<file path="src/rtl/fx2_pkg.sv">
// Shared definitions for the FX2 slave-FIFO interface blocks: reader FSM
// state encoding, endpoint FIFO select values and the default flag-settle time.
package fx2_pkg;

  typedef enum logic [2:0] {
    IDLE,
    REQ,
    SETUP,
    RD,
    HOLD,
    WAITF
  } state_t;

  // FIFOADR values selecting the EP2 (OUT) and EP6 (IN) FIFOs.
  localparam logic [1:0] EP2_ADDR = 2'b00;
  localparam logic [1:0] EP6_ADDR = 2'b10;

  // Idle cycles after a read before FLAGA reflects the pop.
  localparam int FLAG_WAIT_DEFAULT = 1;

endpackage

</file>
<file path="src/rtl/fx2_ep2_reader.sv">
// EP2 OUT-endpoint reader for the FX2 slave FIFO. Arbitrates for the shared
// FD bus, pulses SLRD once per word, and presents each word on a
// valid/ready stream.
// Optional build macro FX2_RD_WORDCNT_EN enables the accepted-word counter;
// without it word_cnt is tied to zero.
module fx2_ep2_reader
  import fx2_pkg::*;
#(
  parameter logic [1:0] EP_ADDR   = EP2_ADDR,
  parameter int         FLAG_WAIT = FLAG_WAIT_DEFAULT
) (
  input  logic        clk_fast,
  input  logic        n_rst,
  input  logic [15:0] fdata_i,
  output logic [1:0]  faddr,
  output logic        slrd_n,
  output logic        sloe_n,
  input  logic        flaga_n,
  output logic        bus_req,
  input  logic        bus_gnt,
  output logic [15:0] out_data,
  output logic        out_valid,
  input  logic        out_ready,
  output logic [19:0] word_cnt,
  output logic        busy
);

  localparam logic [2:0] WAIT_LAST = 3'(FLAG_WAIT - 1);

  state_t     state;
  state_t     state_next;
  logic [2:0] wait_cnt;
  logic       accept;

  assign accept = out_valid && out_ready;

  // Bus-facing strobes decode straight from state, so reset forces them
  // together with the state register.
  assign faddr   = EP_ADDR;
  assign bus_req = (state != IDLE);
  assign busy    = (state != IDLE);
  assign slrd_n  = (state != RD);
  assign sloe_n  = !(state inside {SETUP, RD, HOLD, WAITF});

  // State register.
  // NOTE: sequential state uses non-blocking assignments so every flop
  // samples pre-edge values regardless of block evaluation order.
  always_ff @(posedge clk_fast or negedge n_rst) begin
    if (!n_rst) state <= IDLE;
    else        state <= state_next;
  end

  // Next-state logic; a read entered in RD always runs through HOLD.
  // NOTE: state_next gets a default first so no path through the case
  // leaves it unassigned and infers a latch.
  always_comb begin
    state_next = state;
    unique case (state)
      IDLE:  if (flaga_n) state_next = REQ;
      REQ: begin
        if (!flaga_n)     state_next = IDLE;
        else if (bus_gnt) state_next = SETUP;
      end
      SETUP: state_next = (bus_gnt && flaga_n) ? RD : IDLE;
      RD:    state_next = HOLD;
      HOLD:  if (out_ready) state_next = bus_gnt ? WAITF : IDLE;
      WAITF: begin
        if (!bus_gnt)                   state_next = IDLE;
        else if (wait_cnt == WAIT_LAST) state_next = flaga_n ? RD : IDLE;
      end
      default: state_next = IDLE;
    endcase
  end

  // Flag-settle counter: runs only while in WAITF, restarts on every entry.
  always_ff @(posedge clk_fast or negedge n_rst) begin
    if (!n_rst)              wait_cnt <= '0;
    else if (state == WAITF) wait_cnt <= wait_cnt + 3'd1;
    else                     wait_cnt <= '0;
  end

  // Output word register: captured on the edge that ends RD, held through HOLD.
  always_ff @(posedge clk_fast or negedge n_rst) begin
    if (!n_rst) begin
      out_data  <= '0;
      out_valid <= 1'b0;
    end else if (state == RD) begin
      out_data  <= fdata_i;
      out_valid <= 1'b1;
    end else if (accept) begin
      out_valid <= 1'b0;
    end
  end

`ifdef FX2_RD_WORDCNT_EN
  // Accepted-word counter, wraps naturally at 20 bits.
  always_ff @(posedge clk_fast or negedge n_rst) begin
    if (!n_rst)      word_cnt <= '0;
    else if (accept) word_cnt <= word_cnt + 20'd1;
  end
`else
  assign word_cnt = '0;
`endif

endmodule

</file>
<file path="config.mk">
export PLATFORM = ihp-sg13g2
export DESIGN_NAME = fx2_ep2_reader
export DESIGN_NICKNAME = d
export VERILOG_FILES = /design/src/rtl/fx2_pkg.sv /design/src/rtl/fx2_ep2_reader.sv
export SDC_FILE = /design/constraint.sdc
export NUM_CORES = 1
export LEC_CHECK = 0
export ABC_CLOCK_PERIOD_IN_PS = 1100
export BUFFER_PORTS_ARGS = -buffer_cell sg13g2_buf_2
export CAP_MARGIN = 40
export CELL_PAD_IN_SITES_DETAIL_PLACEMENT = 0
export CELL_PAD_IN_SITES_GLOBAL_PLACEMENT = 1
export CORE_ASPECT_RATIO = 1.2
export CORE_MARGIN = 20
export CORE_UTILIZATION = 35
export DETAILED_ROUTE_END_ITERATION = 10
export MAX_ROUTING_LAYER = Metal4
export PLACE_DENSITY_LB_ADDON = 0.3
export REMOVE_ABC_BUFFERS = 1
export SYNTH_ARGS = -nofsm -noshare
export SYNTH_HDL_FRONTEND = slang
export SYNTH_SLANG_ARGS = --single-unit
export TNS_END_PERCENT = 100
</file>
<file path="constraint.sdc">
create_clock -name clk_fast -period 1.1 [get_ports clk_fast]
set_input_delay 0.055 -clock clk_fast [delete_from_list [all_inputs] [get_ports clk_fast]]
set_output_delay 0.055 -clock clk_fast [all_outputs]
set_load 0.005 [all_outputs]
</file>
# == Yosys cells after proc, flatten, opt, wreduce, memory -nomap -nowiden ==
# Cells that the tools add are included.
# word_totals
latchBits,0
ramBits,0
word_cells,37
romBits,0
memories,0
register_bits,23
# classes
n_addsub,1
multipliers,0
eq_ne,10
shift,0
order_cmp,0
n_div,0
reduce_logical,9
mux,13
bitwise_logic,0
# op_table
op,count
two-way mux 3 bit,8
case mux 3 bit (6 select lines),1
"equality test 3 x 2 -> 1 bit, second input constant",2
"equality test 3 bit, second input constant",2
logical NOT 3 bit,2
"!= test 3 x 2 -> 1 bit, second input constant",2
two-way mux 2 bit,2
"!= test 2 bit, second input constant",2
AND reduction 4 bit,1
nonzero test 4 bit,1
"adder 3 x 1 -> 3 bit, second input constant",1
"equality test 3 x 1 -> 1 bit, second input constant",1
"!= test 3 bit, second input constant",1
nonzero test 3 bit,1
logical AND 1 bit,2
two-way mux 1 bit,2
nonzero test 2 bit,1
logical NOT 1 bit,1

# == Logic depth before layout (Yosys ltp) ==
# Gate-level depths: netlist (run 1).
# logic_depth
depth_word,4
ltp_mapped,5
ltp_nobuf,4

# == Worst setup path before layout (run 1) ==
# No wires, ideal clock.
# synth_path
path_kind,reg-to-reg
start,reg state[2]
end,reg out_data[15]
path_buffers,2
slack_ns,0.276
period_less_slack_ns,0.824
t_arrival_ns,0.702
setup_ns,0.122
stages_incl_launch_ff,6
cell_sequence,dfrbpq_1 -> inv_4 -> nand3_1 -> buf_4 -> buf_8 -> mux2_1
# synth_between
elab_chain_len,1
# synth_rtl
element,line_no,text
from (decl),fx2_ep2_reader.sv:30,state_t state;
from (signal assigned),fx2_ep2_reader.sv:50,else state <= state_next;
equality test 3 x 2 -> 1 bit,fx2_ep2_reader.sv:87,end else if (state == RD) begin
to (signal assigned),fx2_ep2_reader.sv:88,out_data <= fdata_i;
to (decl),fx2_ep2_reader.sv:21,"output logic [15:0] out_data,"
# Every way passes these cells.
# A chain may end at the register's enable or synchronous reset.

# == Final worst setup path (run 1) ==
# layout_path
start,reg state[2]
end,out slrd_n
# layout_between
elab_chain_len,1
# layout_rtl
element,line_no,text
!= test 3 x 2 -> 1 bit,fx2_ep2_reader.sv:42,assign slrd_n = (state != RD);
to (decl),fx2_ep2_reader.sv:16,"output logic slrd_n,"
# Every way passes these cells.

==> summary.txt, run 1 <==
Route
  • Initial DRC count: 31
  • # DRC: 0
  • Routed WL: between 4000 and 5000 um
  • Vias per cell: about 5
  • DR vias: 775
  • Drt pass-1 iters: 3
  • WL per Instance: 26.3 um
  • Final ANT Viol Nets: 0

STA
  • # setup viols final: 0
  • RSZ-0062 raised after global routing: false
  • Final min period: between 0.9 and 1 ns
  • Rel. slew slack: around 90%
  • Final hold vios: 0
  • Max Fclk: 1.01 GHz
  • Worst slew pin tran: 0.247 ns
  • Setup TNS: 0 ns
  • Crit share post-route: roughly 90%
  • Max-fanout violation count: 0
  • Clock Skew: ~0.0023 ns
  • Max Transition Viols Final: 0

Floorplanning
  • Die area: ~13000 sq um
  • Ports: 64
  • CORE AREA: ~5400 sq um
  • Row cnt: 21
  • Initial Utilization: a little under two fifths
  • Chip height: between 100 and 150 um
  • Die X: between 100 and 150 um
  • Tap Cells: 0

Clock network
  • Num CTS Buffers: 5
  • Root Driver: buf_4
  • Clk sink count: 23
  • CTS tree: done
  • Hold Buf Count CTS: 0
  • Clk buf depth: 2
  • Clk slew on worst S/H paths: about 0.040 ns
  • Worst skew pair latency: about 0.19 ns
  • Post-CTS setup buffers: 0
  • H-Tree Depth: 2

Logic synthesis
  • Post-synthesis cell type count: 25
  • Synth cell count leaders: 23 x buf_1, 23 x dfrbpq_1, 16 x mux2_1
  • Yosys warns: 1
  • Post-synth top area share: approximately 56%
  • Post-synthesis sequential area ratio: 56.1%
  • Mapped Area: roughly 2000 sq um
  • Largest cells by area after synthesis: dfrbpq_1 56%, mux2_1 14%, buf_1 8.3%, nor2_1 2.2%, and3_1 1.9%
  • Top FF cell, synth: dfrbpq_1
  • Post-synth top area cell: dfrbpq_1
  • Flops & latches, synth: 23
  • Syn avg cell area: around 19 sq um
  • Post-Syn Instances: 104

Critical path
  • CP required: between 1 and 1.5 ns
  • Startpoint class of the critical path: register
  • Reg2reg setup slack: 0.14 ns
  • Data arrival, critical path: 0.94 ns
  • Worst Setup End Kind: output port
  • Crit Path Class: reg -> out
  • CP max FO: 8

Place
  • RD Place Congestion: ~0.70
  • # port buffers: 41
  • Hpwl dp: around 3400 um
  • Placed Cells: around 150

Hold path
  • Hold Path Class: in -> reg

Global routing
  • Initial antenna violation count: 0
  • Gr usage total: 6.15%
  • Largest net degree at the start of global routing: 9
  • Overflow after GRT: 0
  • Vias in the first global route: 866
  • First-pass GRT wire length: 6140 um

Power
  • Pwr/cell area: 1290 nW/um^2
  • Power Total: roughly 3.2 mW
  • Worst VDD drop: 7830 uV
  • Static leakage: ~200 nW

Outcome
  • Outcome: finished clean

Cells and area
  • Fill cell count: 337
  • Ant diodes: 0
  • Layout overhead on the synthesized area: 22.4%
  • Total Nets Final: about 180
  • Proportion of layout cells with a drive suffix above 1: between 30 and 40%
  • Finished Layout Cells: 154

Job
  • Max Cap Viol: 0
==> flip-flops by register name, indices dropped and copies added (netlist names) <==
signal     cells
out_data      16
state          3
wait_cnt       3
out_valid      1
==> report_power, final <==
group	switching (mW)	internal, mW
Combinational	0.410	0.597
Clock	0.177	0.170
Sequential	0.145	1.66
Total	0.732	2.42
==> cells by family (layout without fill, tap and decap cells) <==
group / count (synthesis) / count (layout) / share of synthesized area [%]
xor gates and xnor gates: 2 / 2 / 1.45
DFF: 23 / 23 / 56.1
other: 1 / 22 / 0.362
buffers and inverters: 29 / 58 / 11.6
and+or+nand+nor: 25 / 25 / 11.8
muxes: 16 / 16 / 14.5
AOI/OAI and AO/OA: 8 / 8 / 4.25
==> placed cells by master, fill, tap and decap left out <==
cell       n
nand2_1    4
mux2_1    16
inv_1      4
tielo     22
inv_4      1
and3_1     3
nand3b_1   1
xnor2_1    1
buf_2     42
nor2b_2    1
a21oi_1    3
nor3_1     3
nand3_1    2
nor3_2     1
xor2_1     1
nand2b_1   1
buf_4      5
nor4_1     1
dfrbpq_1  23
o21ai_1    2
a221oi_1   1
nor2b_1    2
nor2_1     6
a21o_1     2
buf_1      6
==> per-layer routing <==
layer	track usage, %	part of all wire, %	routed length, um	up-vias
Metal1	-	-	-	425
Metal2	10.7	54	2180	350
Metal3	7.35	46	1870	0
Metal4	0	0	0	0
Metal5	-	0	0	-
==> worst paths after layout <==
path | cells past startpoint | to | startpoint
setup reg to reg | 5 | state[1]$_DFFE_PN0P_ | state[1]$_DFFE_PN0P_
hold / removal | 2 | out_valid$_DFFE_PN0P_ | out_ready
max in group asynchronous | 2 | out_data[4]$_DFFE_PN0P_ | n_rst
min in group asynchronous | 1 | out_data[3]$_DFFE_PN0P_ | n_rst
setup / recovery | 4 | slrd_n | state[2]$_DFFE_PN0P_
hold reg to reg | 1 | wait_cnt[0]$_DFF_PN0_ | wait_cnt[0]$_DFF_PN0_
==> worst max-delay path, cell delays in order, from the launching register on <==
cell	delay [ns]
dfrbpq_1	0.26
inv_4	0.05
nand3_1	0.15
buf_2	0.18
buf_2	0.11
==> final cells by class <==
class | instances | area [sq um] | area share (%)
Multi-Input combinational cell | 51 | 640 | 26.1
Tie cell | 22 | 160 | 6.50
Clock buffer | 5 | 72.6 | 2.95
Clock inverter | 1 | 5.44 | 0.222
Inverter | 4 | 27.2 | 1.11
Timing Repair Buffer | 48 | 425 | 17.3
Sequential cell | 23 | 1130 | 45.9
==> stage by stage <==
stage                     hold slack, ns  util, %  setup WS, ns  instance area, sq um
after floorplan                    0.136        -        -0.118                  1950
after global placement             0.225     43.6         0.133                  2380
after detailed placement           0.218     43.6         0.140                  2380
after CTS                        0.00854     45.1        0.0377                  2450
after global routing             0.00580     45.1        0.0229                  2460
final                             0.0130     45.1         0.105                  2460
==> repair_timing <==
item	4_1_cts	5_1_grt
setup endpoints to repair	0	1
gates resized for setup	0	1
hold endpoints to repair	0	0
(Power assumes the default switching activity.)
==> run 2, diff against run 1 <==
Settings changed: MAX_ROUTING_LAYER Metal4 to default.
==> summary.txt, run 2 (synthesis gave the netlist of run 1 again) <==
Clock network
  • Clk slew on worst S/H paths: 0.04 ns
  • Post-CTS setup buffers: 0
  • Clk buf depth: 2
  • H-Tree Depth: 2
  • Clk sink count: 23
  • CTS tree: done
  • Worst skew pair latency: around 0.19 ns
  • Num CTS Buffers: 5
  • Root Driver: buf_4

Cells and area
  • Commonest non-fill, non-tap cell in the layout: buf_2
  • Proportion of layout cells with a drive suffix above 1: 32.5%
  • Total Nets Final: about 180
  • Biggest regs: out_data x16, state x3, wait_cnt x3
  • Core Util, Final: a little under half
  • Max FFs per register: 16
  • Top reg by flops: out_data
  • Ant diodes: 0
  • Fill cell count: around 340
  • Layout overhead on the synthesized area: 22.4%
  • Multi-input gate area: between 600 and 700 sq um
  • FF+latch area: ~1100 sq um
  • Most frequent cells in the layout: 42 x buf_2, 23 x dfrbpq_1, 22 x tielo
  • Non-Filler Cell Area, Final: between 2000 and 2500 sq um
  • Finished Layout Cells: ~150

Global routing
  • Vias in the first global route: about 860
  • First-pass GRT wire length: 6130 um
  • Initial antenna violation count: 0
  • Overflow after GRT: 0
  • Gr usage total: about 4.4%
  • Largest net degree at the start of global routing: 9

STA
  • RSZ-0062 raised after global routing: false
  • Max Transition Viols Final: 0
  • Hold_ws: 0.0150 ns
  • Clock Skew: between 0.002 and 0.0025 ns
  • Crit share post-route: 89.7%
  • Rel. slew slack: ~90%
  • Final min period: 0.987 ns
  • Max-fanout violation count: 0
  • Max Fclk: between 1 and 1.5 GHz
  • Setup TNS: 0 ns
  • Final hold vios: 0
  • # setup viols final: 0
  • Worst slew pin tran: ~0.25 ns

Critical path
  • CP max FO: 8
  • Data arrival, critical path: around 0.93 ns
  • Crit Reg-Reg Startpoint: state[1]$_DFFE_PN0P_
  • Reg2reg setup slack: between 0.1 and 0.15 ns
  • Most frequent CP cell: buf_2
  • CP max stage delay: ~0.25 ns
  • Crit Path Class: reg -> out
  • CP bufs+invs: 3
  • Crit path depth: 4
  • CP required: approximately 1.0 ns
  • Worst Reg-to-Reg Cells: 5
  • Top Family by Delay on Critical Path: buffers and inverters
  • Slowest cell on the critical path: dfrbpq_1
  • Worst Setup End Kind: output port
  • Worst r2r dst: state[1]$_DFFE_PN0P_
  • CP cell instances: inv_4 > nand3_1 > buf_2 > buf_2
  • Startpoint class of the critical path: register

Route
  • Final ANT Viol Nets: 0
  • WL Metal3: 1880 um
  • Vias per cell: 5.12
  • WL per Instance: approximately 26 um
  • DR vias: 788
  • Routed WL: 4060 um
  • Drt pass-1 iters: 3
  • Metal4 Routed Length: 0 um
  • # DRC: 0
  • Wl on Metal2: around 2200 um
  • Initial DRC count: 25

Power
  • Pwr/cell area: ~1300 nW/um^2
  • Internal Power: ~2.4 mW
  • Comb pwr share: 31.9%
  • Clock network fraction of design power: around 11%
  • Seq pwr share: a little under three fifths
  • Static leakage: ~200 nW
  • Worst VDD drop: 7820 uV
  • Switching share of total power: about 23%
  • Sw Pwr: between 700 and 800 uW

Hold path
  • WHS Endpoint: out_valid$_DFFE_PN0P_
  • Hold Crit Start: out_ready
  • Hold depth: 2
  • Hold Path Class: in -> reg

Floorplanning
  • Chip height: about 120 um
  • Tap Cells: 0
  • Die X: approximately 110 um
  • Ports: 64
  • Row cnt: 21
  • Initial Utilization: around 37%
  • Die area: approximately 13000 sq um
  • CORE AREA: 5450 sq um

Place
  • Hpwl dp: ~3400 um
  • Placed Cells: around 150
  • # port buffers: 41
  • RD Place Congestion: between 0.5 and 0.6
  • Dpl cell area: about 2400 sq um

Outcome
  • Outcome: finished clean

Job
  • Max Cap Viol: 0
[run 2: cell counts in the layout (fill, tap and decap cells not counted)]
No cell type changed its count.
[run 2: stage by stage]
stage                     worst slack, ns  total power [mW]
after floorplan                    -0.118              2.36
after global placement              0.133              2.82
after detailed placement            0.140              2.84
after CTS                          0.0377              3.19
after global routing               0.0213              3.33
final                               0.113              3.16
[run 2: worst max-delay path by stage]
stage                                    start                       to  slack [ns]
after global placement    state[1]$_DFFE_PN0P_     state[1]$_DFFE_PN0P_        0.13
after global routing      state[2]$_DFFE_PN0P_                   slrd_n        0.02
after detailed placement  state[2]$_DFFE_PN0P_  out_data[2]$_DFFE_PN0P_        0.14
after floorplan           state[2]$_DFFE_PN0P_  out_data[0]$_DFFE_PN0P_       -0.12
final                     state[2]$_DFFE_PN0P_                   slrd_n        0.11
after CTS                 state[2]$_DFFE_PN0P_                   slrd_n        0.04
[run 2: power by group through the flow]
| stage | Combinational (mW) | Sequential [mW] | Clock (mW) |
|---|---|---|---|
| 2_1_floorplan | 0.545 | 1.81 | 0 |
| 3_3_place_gp | 1.00 | 1.81 | 0 |
| 3_5_place_dp | 1.02 | 1.82 | 0 |
| 4_1_cts | 1.02 | 1.81 | 0.359 |
| 5_1_grt | 1.10 | 1.84 | 0.389 |
| 6_report | 1.01 | 1.80 | 0.347 |
[run 2: repair_timing]
action,in CTS,in global routing
setup endpoints to repair,0,1
hold buffers,0,0
resized for setup,0,1
[run 2: final cells by class]
class                           instances  share of cell area [%]
Inverter                                4                    1.11
Multi-Input combinational cell         51                    26.1
Clock inverter                          1                   0.222
Tie cell                               22                    6.50
Sequential cell                        23                    45.9
Timing Repair Buffer                   48                    17.3
Clock buffer                            5                    2.95
[run 2: worst reg2reg max path, delay by kind of cell (launching register included)]
family	cells	stage delay, ns
buffers and inverters	1	0.13
flip-flops	1	0.18
AND/OR/NAND/NOR	4	0.54
[run 2: per-layer routing]
metal / vias up / GRT usage, % / part of all wire, %
Metal2: 364 / 10.7 / 54
Metal4: 0 / 0 / 0
Metal1: 424 / - / -
Metal5: - / 0 / 0
Metal3: 0 / 7.35 / 46
==> run 3, diff against run 2 <==
Settings changed: HOLD_SLACK_MARGIN from default to 0.1.
==> summary.txt, run 3 (synthesis gave the netlist of run 1 again) <==
Floorplanning
  • Ports: between 60 and 70
  • Chip height: about 120 um
  • Initial Utilization: between 30% and 40%
  • CORE AREA: between 5000 and 6000 sq um
  • Row cnt: 21
  • Tap Cells: 0
  • Die area: between 10000 and 15000 sq um
  • Die X: between 100 and 150 um

Clock network
  • Clk sink count: 23
  • Root Driver: buf_4
  • H-Tree Depth: 2
  • Clk buf depth: 2
  • Num CTS Buffers: 5
  • Worst skew pair latency: roughly 0.19 ns
  • Clk slew on worst S/H paths: ~0.040 ns
  • CTS tree: done

Place
  • RD Place Congestion: 0.574
  • # port buffers: 41
  • Hpwl dp: ~3400 um
  • Dpl cell area: between 2000 and 2500 sq um

Critical path
  • Crit Path Class: reg -> out
  • Worst Reg-to-Reg Cells: 5
  • Critical Path Sink: slrd_n
  • CP cell instances: inv_4 > nand3_1 > buf_2 > buf_2
  • Data arrival, critical path: between 0.9 and 1 ns
  • Beginning of the critical path: state[2]$_DFFE_PN0P_
  • Crit Reg-Reg Startpoint: state[1]$_DFFE_PN0P_
  • Worst r2r dst: state[0]$_DFFE_PN0P_
  • Worst Setup End Kind: output port
  • CP max FO: 8
  • Slowest cell on the critical path: dfrbpq_1
  • Startpoint class of the critical path: register
  • CP max stage delay: 0.26 ns
  • Reg2reg setup slack: approximately 0.14 ns
  • Most frequent CP cell: buf_2
  • CP required: 1.04 ns

STA
  • Worst slew pin tran: around 0.24 ns
  • Setup TNS: 0 ns
  • Crit share post-route: approximately 90%
  • Max-fanout violation count: 0
  • Rel. slew slack: about nine tenths
  • Max Transition Viols Final: 0
  • Clock Skew: around 0.0031 ns
  • Final min period: around 1 ns
  • Max Fclk: 1.01 GHz
  • Final hold vios: 0
  • RSZ-0062 raised after global routing: false
  • # setup viols final: 0

Global routing
  • First-pass GRT wire length: between 6000 and 7000 um
  • Vias in the first global route: 966
  • Gr usage total: under 10%
  • Overflow after GRT: 0
  • Largest net degree at the start of global routing: 9
  • Initial antenna violation count: 0

Cells and area
  • Top reg by flops: out_data
  • Layout overhead on the synthesized area: 37.9%
  • Biggest regs: out_data x16, state x3, wait_cnt x3
  • Commonest non-fill, non-tap cell in the layout: buf_2
  • Ant diodes: 0
  • Most frequent cells in the layout: 42 x buf_2, 23 x dfrbpq_1, 22 x tielo
  • Proportion of layout cells with a drive suffix above 1: between 20 and 30%
  • Max FFs per register: 16
  • Total Nets Final: just under 200
  • Non-Filler Cell Area, Final: 2770 sq um

Power
  • Pwr/cell area: ~1200 nW/um^2
  • Worst VDD drop: ~7600 uV
  • Static leakage: 187 nW

Route
  • DR vias: 861
  • Final ANT Viol Nets: 0
  • Vias per cell: 4.98
  • Metal4 Routed Length: 0 um
  • # DRC: 0
  • WL Metal3: 1930 um
  • Drt pass-1 iters: 3
  • Initial DRC count: 38
  • Routed WL: roughly 4600 um
  • WL per Instance: 26.6 um
  • Wl on Metal2: between 2000 and 3000 um

Job
  • Max Cap Viol: 0

Outcome
  • Outcome: finished clean

Hold path
  • Hold Path Class: in -> reg
==> run 3: layer usage <==
metal   vias up  part of all wire, %  track usage (%)
Metal1      462                    -                -
Metal2      399                   58             13.3
Metal3        0                   42             7.48
Metal4        0                    0                0
Metal5        -                    0                0
==> run 3: final cells by class <==
cell class,count,area (sq um)
fill,310,2680
sequential,23,1130
timing repair buffer,67,735
multi-input combinational,51,640
tie,22,160
clock buffer,5,72.6
inverter,4,27.2
clock inverter,1,5.44
==> run 3: power by group <==
| part | switching, mW | internal (mW) |
|---|---|---|
| combinational | 0.440 | 0.634 |
| sequential | 0.158 | 1.66 |
| clock | 0.179 | 0.170 |
==> run 3: timing repair <==
item / CTS / global route
hold endpoints to repair: 22 / 0
setup buffers: 0 / 0
setup endpoints to repair: 0 / 1
hold buffers: 19 / 0
resized for setup: 0 / 1
==> run 3: worst min path at each step <==
stage / startpoint / slack [ns] / cells past startpoint / end
4_1_cts: bus_gnt / 0.15 / 3 / state[0]$_DFFE_PN0P_
5_1_grt: bus_gnt / 0.16 / 3 / state[1]$_DFFE_PN0P_
3_3_place_gp: out_ready / 0.22 / 2 / out_valid$_DFFE_PN0P_
2_1_floorplan: out_ready / 0.14 / 1 / out_valid$_DFFE_PN0P_
6_report: bus_gnt / 0.16 / 3 / state[0]$_DFFE_PN0P_
3_5_place_dp: out_ready / 0.22 / 2 / out_valid$_DFFE_PN0P_
==> run 3: worst max-delay path: cells and delay by family, from the launching register on <==
kind / cells / cell delay, ns
DFF: 1 / 0.26
and+or+nand+nor: 1 / 0.15
buffers and inverters: 3 / 0.33
==> run 3: per-stage QoR <==
step	instances	util, %	power, mW	setup WS, ns	hold slack [ns]
6_report	173	50.8	3.24	0.112	0.157
5_1_grt	173	50.8	3.42	0.0253	0.156
4_1_cts	173	50.7	3.23	0.0377	0.146
3_5_place_dp	148	43.6	2.84	0.140	0.218
3_3_place_gp	148	43.6	2.82	0.133	0.225
2_1_floorplan	100	-	2.36	-0.118	0.136
